**src/rtl/pin_entry_tx.sv**
```systemverilog
// pin_entry_tx: collects a two-nibble PIN from a keypad, sends it to a gate controller and waits for its answer.
// Latency: pin_valid one cycle after key_enter in READY; accepted/rejected/timeout one cycle after the deciding cycle.
// Backpressure: none; keys arriving while a PIN is outstanding (or during lockout) are dropped.
// Optional feature macro: PIN_ENTRY_LOCKOUT_EN (lock the keypad after three consecutive rejects).
module pin_entry_tx #(
   parameter int RESP_TIMEOUT = 16,
   parameter int LOCK_CYCLES  = 64
) (
   input  logic       clk,
   input  logic       reset,
   input  logic       key_valid,
   input  logic [3:0] key_code,
   input  logic       key_enter,
   input  logic       key_clear,
   input  logic       gate_open,
   input  logic       alarm_wrong_pin,
   output logic [7:0] input_password,
   output logic       pin_valid,
   output logic       busy,
   output logic [1:0] digit_count,
   output logic       accepted,
   output logic       rejected,
   output logic       timeout,
   output logic       locked
);

   // The response timer and lock timer need these minimums to express their terminal counts.
   if (RESP_TIMEOUT < 2 || LOCK_CYCLES < 1) begin : g_bad_cfg
      $error("pin_entry_tx: RESP_TIMEOUT must be >= 2 and LOCK_CYCLES >= 1");
   end

   localparam int TW = $clog2(RESP_TIMEOUT + 1);
   localparam logic [TW-1:0] TMO_LAST = TW'(RESP_TIMEOUT - 1);
   localparam logic [TW-1:0] TMO_SAT  = TW'(RESP_TIMEOUT);

   localparam logic [2:0] IDLE      = 3'd0;
   localparam logic [2:0] DIGIT1    = 3'd1;
   localparam logic [2:0] READY     = 3'd2;
   localparam logic [2:0] SEND      = 3'd3;
   localparam logic [2:0] WAIT_RESP = 3'd4;
`ifdef PIN_ENTRY_LOCKOUT_EN
   localparam logic [2:0] LOCKED    = 3'd5;
   localparam int LW = $clog2(LOCK_CYCLES + 1);
   localparam logic [LW-1:0] LOCK_LAST = LW'(LOCK_CYCLES - 1);
`endif

   logic [2:0]    state_q, state_d;
   logic [7:0]    pin_q, pin_d;
   logic [1:0]    cnt_d;
   logic [TW-1:0] timer_q, timer_d;
`ifdef PIN_ENTRY_LOCKOUT_EN
   logic [1:0]    rej_q, rej_d;
   logic [LW-1:0] lock_q, lock_d;
   logic          locked_d;
`endif

   logic [7:0] password_d;
   logic       pin_valid_d, busy_d, accepted_d, rejected_d, timeout_d;

   // State register, PIN datapath and registered outputs.
   always_ff @(posedge clk or negedge reset) begin
      if (!reset) begin
         state_q        <= IDLE;
         pin_q          <= 8'h00;
         digit_count    <= 2'd0;
         timer_q        <= '0;
         input_password <= 8'h00;
         pin_valid      <= 1'b0;
         busy           <= 1'b0;
         accepted       <= 1'b0;
         rejected       <= 1'b0;
         timeout        <= 1'b0;
`ifdef PIN_ENTRY_LOCKOUT_EN
         rej_q          <= 2'd0;
         lock_q         <= '0;
         locked         <= 1'b0;
`endif
      end else begin
         state_q        <= state_d;
         pin_q          <= pin_d;
         digit_count    <= cnt_d;
         timer_q        <= timer_d;
         input_password <= password_d;
         pin_valid      <= pin_valid_d;
         busy           <= busy_d;
         accepted       <= accepted_d;
         rejected       <= rejected_d;
         timeout        <= timeout_d;
`ifdef PIN_ENTRY_LOCKOUT_EN
         rej_q          <= rej_d;
         lock_q         <= lock_d;
         locked         <= locked_d;
`endif
      end
   end

`ifndef PIN_ENTRY_LOCKOUT_EN
   assign locked = 1'b0;
`endif

   // Next state plus the PIN, digit count and timers that move with each transition.
   always_comb begin
      state_d = state_q;
      pin_d   = pin_q;
      cnt_d   = digit_count;
      timer_d = timer_q;
`ifdef PIN_ENTRY_LOCKOUT_EN
      rej_d   = rej_q;
      lock_d  = lock_q;
`endif
      case (state_q)
         IDLE: begin
            if (key_clear) begin
               pin_d = 8'h00;
               cnt_d = 2'd0;
            end else if (key_valid) begin
               pin_d[7:4] = key_code;
               cnt_d      = 2'd1;
               state_d    = DIGIT1;
            end
         end
         DIGIT1: begin
            if (key_clear) begin
               pin_d   = 8'h00;
               cnt_d   = 2'd0;
               state_d = IDLE;
            end else if (key_valid) begin
               pin_d[3:0] = key_code;
               cnt_d      = 2'd2;
               state_d    = READY;
            end
         end
         READY: begin
            // A third digit is dropped so the held PIN cannot be overwritten.
            if (key_clear) begin
               pin_d   = 8'h00;
               cnt_d   = 2'd0;
               state_d = IDLE;
            end else if (key_enter) begin
               timer_d = '0;
               state_d = SEND;
            end
         end
         SEND: begin
            timer_d = '0;
            state_d = WAIT_RESP;
         end
         WAIT_RESP: begin
            // Accept beats reject, and any answer beats the timeout.
            if (gate_open) begin
               pin_d   = 8'h00;
               cnt_d   = 2'd0;
               state_d = IDLE;
`ifdef PIN_ENTRY_LOCKOUT_EN
               rej_d   = 2'd0;
`endif
            end else if (alarm_wrong_pin) begin
               pin_d   = 8'h00;
               cnt_d   = 2'd0;
               state_d = IDLE;
`ifdef PIN_ENTRY_LOCKOUT_EN
               rej_d   = rej_q + 2'd1;
               if (rej_q == 2'd2) begin
                  lock_d  = '0;
                  state_d = LOCKED;
               end
`endif
            end else if (timer_q == TMO_LAST) begin
               pin_d   = 8'h00;
               cnt_d   = 2'd0;
               state_d = IDLE;
            end else if (timer_q != TMO_SAT) begin
               timer_d = timer_q + TW'(1);
            end
         end
`ifdef PIN_ENTRY_LOCKOUT_EN
         LOCKED: begin
            if (lock_q == LOCK_LAST) begin
               lock_d  = '0;
               rej_d   = 2'd0;
               state_d = IDLE;
            end else begin
               lock_d = lock_q + LW'(1);
            end
         end
`endif
         default: begin
            pin_d   = 8'h00;
            cnt_d   = 2'd0;
            state_d = IDLE;
         end
      endcase
   end

   // Output values for the next cycle, derived from the transition being taken.
   always_comb begin
      pin_valid_d = (state_d == SEND);
      busy_d      = (state_d == SEND) || (state_d == WAIT_RESP);
      password_d  = busy_d ? pin_d : 8'h00;
      accepted_d  = (state_q == WAIT_RESP) && gate_open;
      rejected_d  = (state_q == WAIT_RESP) && !gate_open && alarm_wrong_pin;
      timeout_d   = (state_q == WAIT_RESP) && !gate_open && !alarm_wrong_pin &&
                    (timer_q == TMO_LAST);
`ifdef PIN_ENTRY_LOCKOUT_EN
      locked_d    = (state_d == LOCKED);
`endif
   end

endmodule

```
**config.mk**
```make
export PLATFORM = ihp-sg13g2
export DESIGN_NAME = pin_entry_tx
export DESIGN_NICKNAME = d
export VERILOG_FILES = /design/src/rtl/pin_entry_tx.sv
export SDC_FILE = /design/constraint.sdc
export NUM_CORES = 1
export LEC_CHECK = 0
export BUFFER_PORTS_ARGS = -buffer_cell sg13g2_buf_2
export CORE_MARGIN = 20
export CORE_UTILIZATION = 45
export DETAILED_ROUTE_END_ITERATION = 10
export PLACE_DENSITY = 0.64
export SYNTH_ARGS = -nofsm -noshare
export SYNTH_HDL_FRONTEND = slang
export SYNTH_SLANG_ARGS = --single-unit
```
**constraint.sdc**
```tcl
create_clock -name clk -period 2.1 [get_ports clk]
set_input_delay 0.105 -clock clk [delete_from_list [all_inputs] [get_ports clk]]
set_output_delay 0.105 -clock clk [all_outputs]
set_load 0.1 [all_outputs]
```
After elaboration in Yosys (flattened, before gate mapping)
Cells that the tools add are included. Widths: inputs -> output; s select.

Input port bits: 11. Logic and storage cells: 80. Output and inout bits: 16. Register bits: 31.

Mux-type cells: 38. Add/subtract/negate cells: 1. Bitwise gates (word level): 1. Reduce and logical (&&, ||, !) cells: 12. Eq/ne operators: 18.

Operator list (count): $mux 8 (5); $pmux 8 s5 (1); $mux 5 (6); $mux 3 (9); $mux 4 (6); $mux 2 (8); $pmux 3 s5 (1); $pmux 5 s3 (1); $ne 2x2->1 const B (7); $pmux 2 s5 (1); $eq 3x2->1 const B (3); $reduce_and 7->1 (1); $eq 3x3->1 const B (2); $ne 3x3->1 const B (2); $add 5x1->5 const B (1); $eq 5x4->1 const B (1); $logic_and 1x1->1 (5); $ne 5x5->1 const B (1); $reduce_and 5->1 (1); $ne 4x4->1 const B (1); $eq 3x1->1 const B (1); $logic_not 3->1 (1); $reduce_bool 3->1 (1); $logic_not 1->1 (2); other kinds (2) (2).

Longest topological paths before layout
Gate-level depths: netlist of the first run.

Depth in word-level cells: 8. Depth in mapped cells: 6. Mapped depth without buffers: 5.

Worst setup path after synthesis of the first run
No wires, ideal clock.

Kind: reg-to-reg. From: register timer_q[1]. To: register input_password[4]. Clock period less this slack: 1038 ps. Cell stages (with the launch flop): 6. Slack: 1062 ps. Arrival time: 921 ps. Required time: 1983 ps. Cells stage by stage: dfrbpq_1 nand4_1 nand2b_2 a221oi_1 o21ai_1 and2_1.

Elaborated cells between the ends (all ways): 13.

RTL lines: from (decl) (RTL line 50) `logic [TW-1:0] timer_q, timer_d;`; from (signal assigned) (RTL line 82) `timer_q <= timer_d;`; $eq 5x4->1 (RTL line 168) `end else if (timer_q == TMO_LAST) begin`; $mux 8 (RTL line 168); $mux 8 (RTL line 157) `end else if (alarm_wrong_pin) begin`; $mux 8 (RTL line 150) `if (gate_open) begin`; $pmux 8 s5 (RTL line 111) `case (state_q)`; net pin_d[4] (RTL line 48) `logic [7:0] pin_q, pin_d;`; $mux 8 (RTL line 199) `password_d = busy_d ? pin_d : 8'h00;`; net password_d[4] (RTL line 57) `logic [7:0] password_d;`; to (signal assigned) (RTL line 83) `input_password <= password_d;`; to (decl) (RTL line 17) `output logic [7:0] input_password,`.

The timed path passes the listed nets, and every way through them passes these cells. A chain may end at the register's enable or synchronous reset.

Worst setup path in the final report of the first run
From: register timer_q[1]. To: register input_password[5].

Same word-level chain as after synthesis.

==> results of run 1 <==
-- final cells by class --
cell class | instances | area (um2) | area share
sequential | 31 | 1520 | 0.520
multi-input combinational | 99 | 925 | 0.317
timing repair buffer | 32 | 278 | 0.0950
clock buffer | 9 | 131 | 0.0447
inverter | 10 | 56.2 | 0.0193
tie | 1 | 7.26 | 0.00248
clock inverter | 1 | 5.44 | 0.00186
-- through the flow --
step	total power [mW]	worst slack, ns
after global routing	1.34	0.749
final	1.29	0.872
after detailed placement	1.01	0.848
after global placement	1.01	0.893
after CTS	1.30	0.846
after floorplan	0.977	1.06
-- power by group through the flow --
stage / Sequential, mW / Clock, mW / Combinational [mW]
after detailed placement: 0.870 / 0 / 0.141
after global placement: 0.870 / 0 / 0.138
final: 0.861 / 0.290 / 0.140
after floorplan: 0.891 / 0 / 0.0862
after CTS: 0.861 / 0.300 / 0.141
after global routing: 0.863 / 0.323 / 0.154
-- worst max-delay path, stage by stage (launching register included) --
cell and delay, ns:
dfrbpq_1 0.24, nand4_1 0.17, nand2b_2 0.18, a221oi_1 0.30
o21ai_1 0.13, and2_1 0.10
-- synth_stat cells (all sizes together) --
cell / number
or2: 3
nand3: 9
or4: 1
nor2: 14
a22oi: 2
tielo: 1
a21o: 2
and2: 4
mux2: 2
buf: 5
o21ai: 15
dfrbpq: 31
nand3b: 1
xor2: 1
nand2b: 5
or3: 1
nand2: 13
nor3: 5
nor2b: 3
a221oi: 1
a21oi: 15
and3: 1
nand4: 1
inv: 10
-- flip-flops by register name, summed over array words and instances (netlist names) --
signal / cells
accepted: 1
busy: 1
digit_count: 2
input_password: 8
pin_q: 8
pin_valid: 1
rejected: 1
state_q: 3
timeout: 1
timer_q: 5
-- kinds of logic after synthesis --
group           synth area share
xor+xnor                 0.00561
other cells              0.00281
flops                      0.587
compound gates             0.129
simple gates               0.208
buf+inv                   0.0519
mux                       0.0147
-- worst min path at each step --
stage / start / endpoint / slack (ns) / cells after the start
after floorplan: key_clear / pin_valid / 0.16 / 1
after global placement: key_clear / pin_valid / 0.27 / 2
after detailed placement: key_clear / pin_valid / 0.27 / 2
after CTS: key_clear / pin_valid / 0.04 / 2
after global routing: alarm_wrong_pin / rejected / 0.03 / 3
final: key_clear / pin_valid / 0.05 / 2
-- per-layer routing --
metal	GRT usage	up-vias	routed length, um
Metal1	-	592	-
Metal2	0.115	486	2260
Metal3	0.0813	32	1970
Metal4	0.00105	0	118
Metal5	0	-	0
==> results.md, run 1 <==
- Final WL: 4350 um
- CTS Root Cell: buf_4
- Comb pwr share: 0.108
- Sequential share of power: 0.667
- Yosys reg bits: 31
- Most frequent cells in the layout: 31 x dfrbpq_1, 25 x buf_2, 15 x a21oi_1, 15 x o21ai_1, 14 x nor2_1
- Finished Cell Area: 0.00292 mm2
- Final hold vios: 0
- Share of post-route cells with drive strength above 1: 0.219
- Clk pwr share: 0.225
- H-Tree Depth: 3
- Crit Path Max Fanout: 7
- Mapped Area: 0.00259 mm2
- Gpl congestion: 0.509
- Drt initial violations: 57
- # IOs: 27
- HPWL Detailed: 3370 um
- Vias per cell: 6.07
- Post-CTS setup buffers: 0
- Sequential-to-total area share from yosys stat: 0.587
- Status: finished clean
- Final hold slack: 0.0512 ns
- Slew Viols, Final: 0
- Die area: 0.0134 mm2
- Port Buffers: 25
- First-pass GRT wire length: 7170 um
- Vias: 1110
- Max_cap viols: 0
- DRC Markers: 0
- Required time of the critical path: 2.20 ns
- CTS tree: done
- Layout area overhead: 13.0%
- Worst r2r src: timer_q[1]
- First-pass DRT Iterations: 4
- Pins over their fanout limit: 0
- Clock slew at reported path FFs: 0.04 ns
- RSZ-0062 raised after global routing: false
- Startpoint type of the worst setup path: register
- CTS buffer count: 9
- CP startpoint: timer_q[1]
- Final Non-Filler Cells: 183
- Row Count: 19
- Netlist cell types: 32
- R2R setup slack: 0.87 ns
- Clock Skew: 0.00558 ns
- Core Footprint: 0.00541 mm2
- Mapped Cells: 146
- Routed Antenna Nets: 0
- Psw: 0.240 mW
- Commonest non-fill, non-tap cell in the layout: dfrbpq_1
- Syn. warnings: 1
- Pin count of the biggest net entering global routing: 9
- Final global-route overflow total: 0
- Antenna cell count: 0
- Fillers: 312
- CP Class: reg2reg
- Resize count post-CTS: 0
- Mean post-synth cell area: 17.7 um2
- Crit share post-route: 0.585
- WP data arrival: 1.33 ns
- Starting density of the core: 0.478
- Least-Margin Pin Slew: 0.308 ns
- Vias in the first global route: 1177
- Placed Area: 0.00279 mm2
- Initial antenna violation count: 0
- Syn nets: 157
- CTS sink cnt: 31
- Placed Cells: 173
- Power per cell area: 442 mW/mm2
- Internal Power: 1.05 mW
- CP Capture Type: register
- Overall routing resource usage: 0.0484
- Pleak: 166 nW
- Layout net count: 195
- Reg2reg end: input_password[5]
- Clk Latency, worst-skew pair: 0.21 ns
- Hold Path Class: in2reg
- CTS max path bufs: 2
- Worst vdd ir: 3.04 mV
- Synth top area share: 0.587
- Register-to-Register Path Depth: 5
- Fin util: 0.540
- Wire length per cell: 23.8 um
- Hold-fix buffers, CTS: 0
- Area contributors post-synth: dfrbpq_1 59%, a21oi_1 5.3%, o21ai_1 5.3%, nor2_1 3.9%, nand2_1 3.6%
- Tap Cells: 0
- Cell taking the most area after synthesis: dfrbpq_1
- Fmax: 0.814 GHz
- Fin Setup TNS: 0 ns
- Tmin final: 1.23 ns
- Die width: 116 um
- Worst Setup EP: input_password[5]
- Setup-failing EPs final: 0
- Slew HR: 0.877
- Net Sw Frac: 0.186
- Chip Height: 116 um
(Power assumes the default switching activity.)
==> run 2, diff against run 1 <==
==> constraint.sdc (replaced) <==
create_clock -name clk -period 1.18 [get_ports clk]
set_input_delay 0.059 -clock clk [delete_from_list [all_inputs] [get_ports clk]]
set_output_delay 0.059 -clock clk [all_outputs]
set_load 0.1 [all_outputs]
==> run 2 against run 1 <==
  * Global-route usage down 0.098 points
  * Cell count grew 3.8%
  * Worst hold slack worse by 0.040 ns
  * Fmax increased by 9.7%
  * Via count increased by 2.7%
  * Critical endpoint is now timer_q[2]
==> results.md, run 2 (same netlist as run 1, synthesis figures left out) <==
- Status: finished clean
- Layout net count: 202
- Port Buffers: 25
- WP data arrival: 1.20 ns
- Setup-failing EPs final: 0
- Worst vdd ir: 6.40 mV
- Worst Slack Setup Final: 0.0602 ns
- CTS buffer count: 9
- Clk Latency, worst-skew pair: 0.22 ns
- Comb pwr share: 0.113
- Initial antenna violation count: 0
- Sequential share of power: 0.664
- Wire length per cell: 22.9 um
- Hold Path End: rejected
- Row Count: 19
- Startpoint type of the worst setup path: register
- Delay-heaviest family, CP: compound AO/OA/AOI/OAI gates
- Least-Margin Pin Slew: 0.266 ns
- First-pass DRT Iterations: 4
- Pre-CTS worst setup slack: 0.0314 ns
- CTS max path bufs: 2
- Register-to-Register Path Depth: 5
- R2R setup slack: 0.06 ns
- DRC Markers: 0
- Most frequent CP cell: o21ai_1
- Power per cell area: 774 mW/mm2
- Tmin final: 1.12 ns
- Commonest non-fill, non-tap cell in the layout: dfrbpq_1
- Metal2 WL: 2320 um
- CP max-delay cell: or4_2
- Clock slew at reported path FFs: 0.04 ns
- Worst path cell trace: or4_2, mux2_2, a21oi_1, o21ai_1, o21ai_1
- CP Capture Type: register
- Most frequent cells in the layout: 31 x dfrbpq_1, 28 x buf_2, 15 x a21oi_1, 15 x o21ai_1, 14 x nor2_1
- Crit share post-route: 0.949
- Clock Skew: 0.00547 ns
- Core Footprint: 0.00541 mm2
- Pwr Total: 2.31 mW
- Metal4 WL post-DR: 59 um
- Psw: 0.432 mW
- Vias in the first global route: 1186
- Slew Viols, Final: 0
- Fin util: 0.552
- Internal Power: 1.88 mW
- Starting density of the core: 0.478
- Antenna cell count: 0
- Overall routing resource usage: 0.0474
- Crit Path Max Fanout: 7
- Die area: 0.0134 mm2
- Fin Setup TNS: 0 ns
- CTS Root Cell: buf_4
- Tap Cells: 0
- Die width: 116 um
- First-pass GRT wire length: 7020 um
- Pins over their fanout limit: 0
- CTS tree: done
- Reg2reg end: timer_q[2]
- Vias: 1140
- Slew HR: 0.894
- Hold Path Class: in2reg
- Largest regs: input_password x8, pin_q x8, timer_q x5
- Final WL: 4360 um
- CP Class: reg2reg
- Pin count of the biggest net entering global routing: 9
- Share of post-route cells with drive strength above 1: 0.226
- HPWL Detailed: 3370 um
- Gpl congestion: 0.506
- Resize count post-CTS: 0
- Final global-route overflow total: 0
- Net Sw Frac: 0.187
- H-Tree Depth: 3
- Final hold vios: 0
- Buf/Inv on CP: 0
- Metal3 WL: 1980 um
- Clk pwr share: 0.223
- Vias per cell: 6.00
- Required time of the critical path: 1.26 ns
- Drt initial violations: 71
- Chip Height: 116 um
- Pleak: 163 nW
- Hold depth: 3
- CTS sink cnt: 31
- # IOs: 27
- Fmax: 0.893 GHz
- Crit-path max cell delay: 0.28 ns
- Worst hold start: alarm_wrong_pin
- Worst r2r src: timer_q[1]
- Max_cap viols: 0
- RSZ-0062 raised after global routing: false
- Routed Antenna Nets: 0
- Layout area overhead: 15.5%
-- run 2: cell count changes in the layout (fill, tap and decap cells not counted) --
cell,delta
buf_2,+3
dlygate4sd3_1,+1
buf_1,+3
-- run 2: worst max path at each step --
stage | start | to | cells past startpoint
floorplan | timer_q[1] | input_password[4] | 5
CTS | timer_q[1] | input_password[7] | 5
global placement | timer_q[1] | input_password[6] | 5
detailed placement | timer_q[1] | input_password[7] | 5
finish | timer_q[1] | timer_q[2] | 5
global route | key_clear | input_password[6] | 7
-- run 2: power groups by stage --
stage | Sequential, mW | Combinational (mW) | Clock [mW]
2_1_floorplan | 1.59 | 0.153 | 0
3_3_place_gp | 1.55 | 0.248 | 0
3_5_place_dp | 1.55 | 0.253 | 0
4_1_cts | 1.53 | 0.256 | 0.529
5_1_grt | 1.54 | 0.285 | 0.570
6_report | 1.53 | 0.261 | 0.515
-- run 2: tightest hold or removal path, cell delays in order --
cell    delay (ns)
buf_2         0.06
inv_1         0.03
nor3_1        0.04
-- run 2: layout make-up --
class / instances / area, um2
Fill cell: 310 / 2430
Tie cell: 1 / 7.26
Clock buffer: 9 / 131
Multi-Input combinational cell: 99 / 925
Clock inverter: 1 / 5.44
Timing Repair Buffer: 39 / 343
Sequential cell: 31 / 1520
Inverter: 10 / 56.2
-- run 2: routing by layer --
| layer | vias up | track usage | share of wire |
|---|---|---|---|
| Metal1 | 609 | - | - |
| Metal5 | - | 0 | 0 |
| Metal2 | 521 | 0.122 | 0.53 |
| Metal3 | 10 | 0.0740 | 0.45 |
| Metal4 | 0 | 0 | 0.014 |
-- run 2: stage by stage --
| step | area [um2] | cells | hold WS [ns] |
|---|---|---|---|
| final | 2990 | 190 | 0.0115 |
| after global routing | 2990 | 190 | 0.00224 |
| after CTS | 2970 | 188 | 0.00165 |
| after detailed placement | 2820 | 177 | 0.220 |
| after global placement | 2820 | 177 | 0.217 |
| after floorplan | 2590 | 146 | 0.118 |
-- run 2: what timing repair did --
item	4_1_cts	5_1_grt
setup endpoints to repair	0	11
setup buffers	0	2
hold endpoints to repair	1	0
hold buffers	1	0
==> run 3, diff against run 2 <==
--- a/config.mk
+++ b/config.mk
@@ -9,7 +9,7 @@
 export CORE_MARGIN = 20
 export CORE_UTILIZATION = 45
 export DETAILED_ROUTE_END_ITERATION = 10
-export PLACE_DENSITY = 0.64
+export PLACE_DENSITY = 0.77
 export SYNTH_ARGS = -nofsm -noshare
 export SYNTH_HDL_FRONTEND = slang
 export SYNTH_SLANG_ARGS = --single-unit
==> run 3 against run 2 <==
  * Critical path depth grew 3
  * Setup slack gained 0.0012 ns
  * Count of clock-buffer cells in the layout is the same
  * Clock skew shrank 0.0024 ns
  * Worst hold slack gained 0.0083 ns
  * Cell count grew 0.53%
  * Power shrank 0.20%
  * Global-route usage grew 0.17 points
  * Combinational power grew 2%
==> results.md, run 3 (same netlist as run 1, synthesis figures left out) <==
- Placed Cells: 178
- Hold Path Class: in2reg
- Metal3 track demand over resource: 0.0805
- Pleak: 164 nW
- Core Footprint: 0.00541 mm2
- Chip Height: 116 um
- Most frequent cells in the layout: 31 x dfrbpq_1, 27 x buf_2, 15 x a21oi_1, 15 x o21ai_1, 14 x nor2_1
- DRC Markers: 0
- Die width: 116 um
- Commonest non-fill, non-tap cell in the layout: dfrbpq_1
- Clock slew at reported path FFs: 0.03 ns
- Metal2 Use GR: 0.120
- Tap Cells: 0
- CTS tree: done
- Final Non-Filler Cells: 191
- Reg2reg end: timer_q[2]
- Placed Area: 0.00282 mm2
- Required time of the critical path: 1.28 ns
- Starting density of the core: 0.478
- Crit share post-route: 0.948
- HPWL Detailed: 3510 um
- GR peak layer: Metal2
- Routed Antenna Nets: 0
- Finished Cell Area: 0.00300 mm2
- Row Count: 19
- Power per cell area: 767 mW/mm2
- Initial antenna violation count: 0
- Worst r2r src: timer_q[0]
- Largest regs: input_password x8, pin_q x8, timer_q x5
- Final hold slack: 0.0198 ns
- Worst Setup EP: input_password[7]
- Final hold vios: 0
- Startpoint type of the worst setup path: input port
- Layout net count: 203
- Most frequent CP cell: buf_2
- Max_cap viols: 0
- First-pass GRT wire length: 7160 um
- Drt initial violations: 49
- Setup-failing EPs final: 0
- Crit Path Max Fanout: 6
- Slew HR: 0.902
- CTS buffer count: 9
- R2R setup slack: 0.07 ns
- Metal4 usage: 0
- WP data arrival: 1.22 ns
- CTS max path bufs: 2
- Pin count of the biggest net entering global routing: 9
- Worst Slack Setup Final: 0.0614 ns
- CP Class: in2reg
- Slew Viols, Final: 0
- Share of post-route cells with drive strength above 1: 0.230
- CP startpoint: key_clear
- Vias in the first global route: 1168
- Pwr Total: 2.31 mW
- First-pass DRT Iterations: 4
- Port Buffers: 25
- Wire length per cell: 23.2 um
- Worst vdd ir: 10.6 mV
- Pins over their fanout limit: 0
- CTS sink cnt: 31
- CP max-delay cell: dlygate4sd3_1
- Fin Setup TNS: 0 ns
- # IOs: 27
- Vias per cell: 5.96
- Final global-route overflow total: 0
- Fmax: 0.894 GHz
- Least-Margin Pin Slew: 0.245 ns
- Final WL: 4430 um
- Die area: 0.0134 mm2
- Status: finished clean
- CTS Root Cell: buf_4
- Clock Skew: 0.00305 ns
- Pre-CTS worst setup slack: 0.0290 ns
- CP Capture Type: register
- Fin util: 0.555
- Crit-path max cell delay: 0.36 ns
- Antenna cell count: 0
- Gpl congestion: 0.526
- Worst path cell trace: dlygate4sd3_1, buf_2, or2_1, a21oi_1, a221oi_1, buf_2, o21ai_1, and2_1
- Tmin final: 1.12 ns
- Clk Latency, worst-skew pair: 0.22 ns
- Vias: 1138
- Overall routing resource usage: 0.0490
- H-Tree Depth: 3
- RSZ-0062 raised after global routing: false
- Register-to-Register Path Depth: 5
- Layout area overhead: 16.2%
-- run 3: cell count changes in the layout (fill, tap and decap cells not counted), sizes merged --
cell  previous run  this run
buf             47        48
-- run 3: critical path, delay by kind of cell --
kind,cells,cell delay [ns]
compound gates,3,0.31
simple gates,2,0.30
buf+inv,3,0.56
-- run 3: how the worst min path moves through the flow --
| stage | start | end | cells past startpoint |
|---|---|---|---|
| final | alarm_wrong_pin | rejected | 3 |
| after global routing | key_enter | pin_valid | 3 |
| after CTS | alarm_wrong_pin | rejected | 3 |
| after detailed placement | key_clear | pin_valid | 2 |
| after global placement | key_clear | pin_valid | 2 |
| after floorplan | key_clear | pin_valid | 1 |
-- run 3: per-layer routing --
layer | wire [um] | vias up
Metal5 | 0 | -
Metal4 | 42 | 0
Metal3 | 2050 | 14
Metal2 | 2340 | 519
Metal1 | - | 605
-- run 3: timing repair --
item / CTS / global route
gates resized for setup: 0 / 2
setup endpoints to repair: 0 / 9
setup buffers: 0 / 2
endpoints found under the hold margin: 1 / 0
hold buffers: 1 / 0
-- run 3: report_power, final --
group | total, mW | internal (mW) | switching, mW
sequential | 1.53 | 1.51 | 0.0273
combinational | 0.265 | 0.0916 | 0.173
clock | 0.506 | 0.280 | 0.226
-- run 3: area by class of cell --
type | count | area [um2]
Sequential cell | 31 | 1520
Inverter | 10 | 56.2
Fill cell | 308 | 2410
Timing Repair Buffer | 40 | 348
Multi-Input combinational cell | 99 | 938
Clock buffer | 9 | 131
Tie cell | 1 | 7.26
Clock inverter | 1 | 5.44
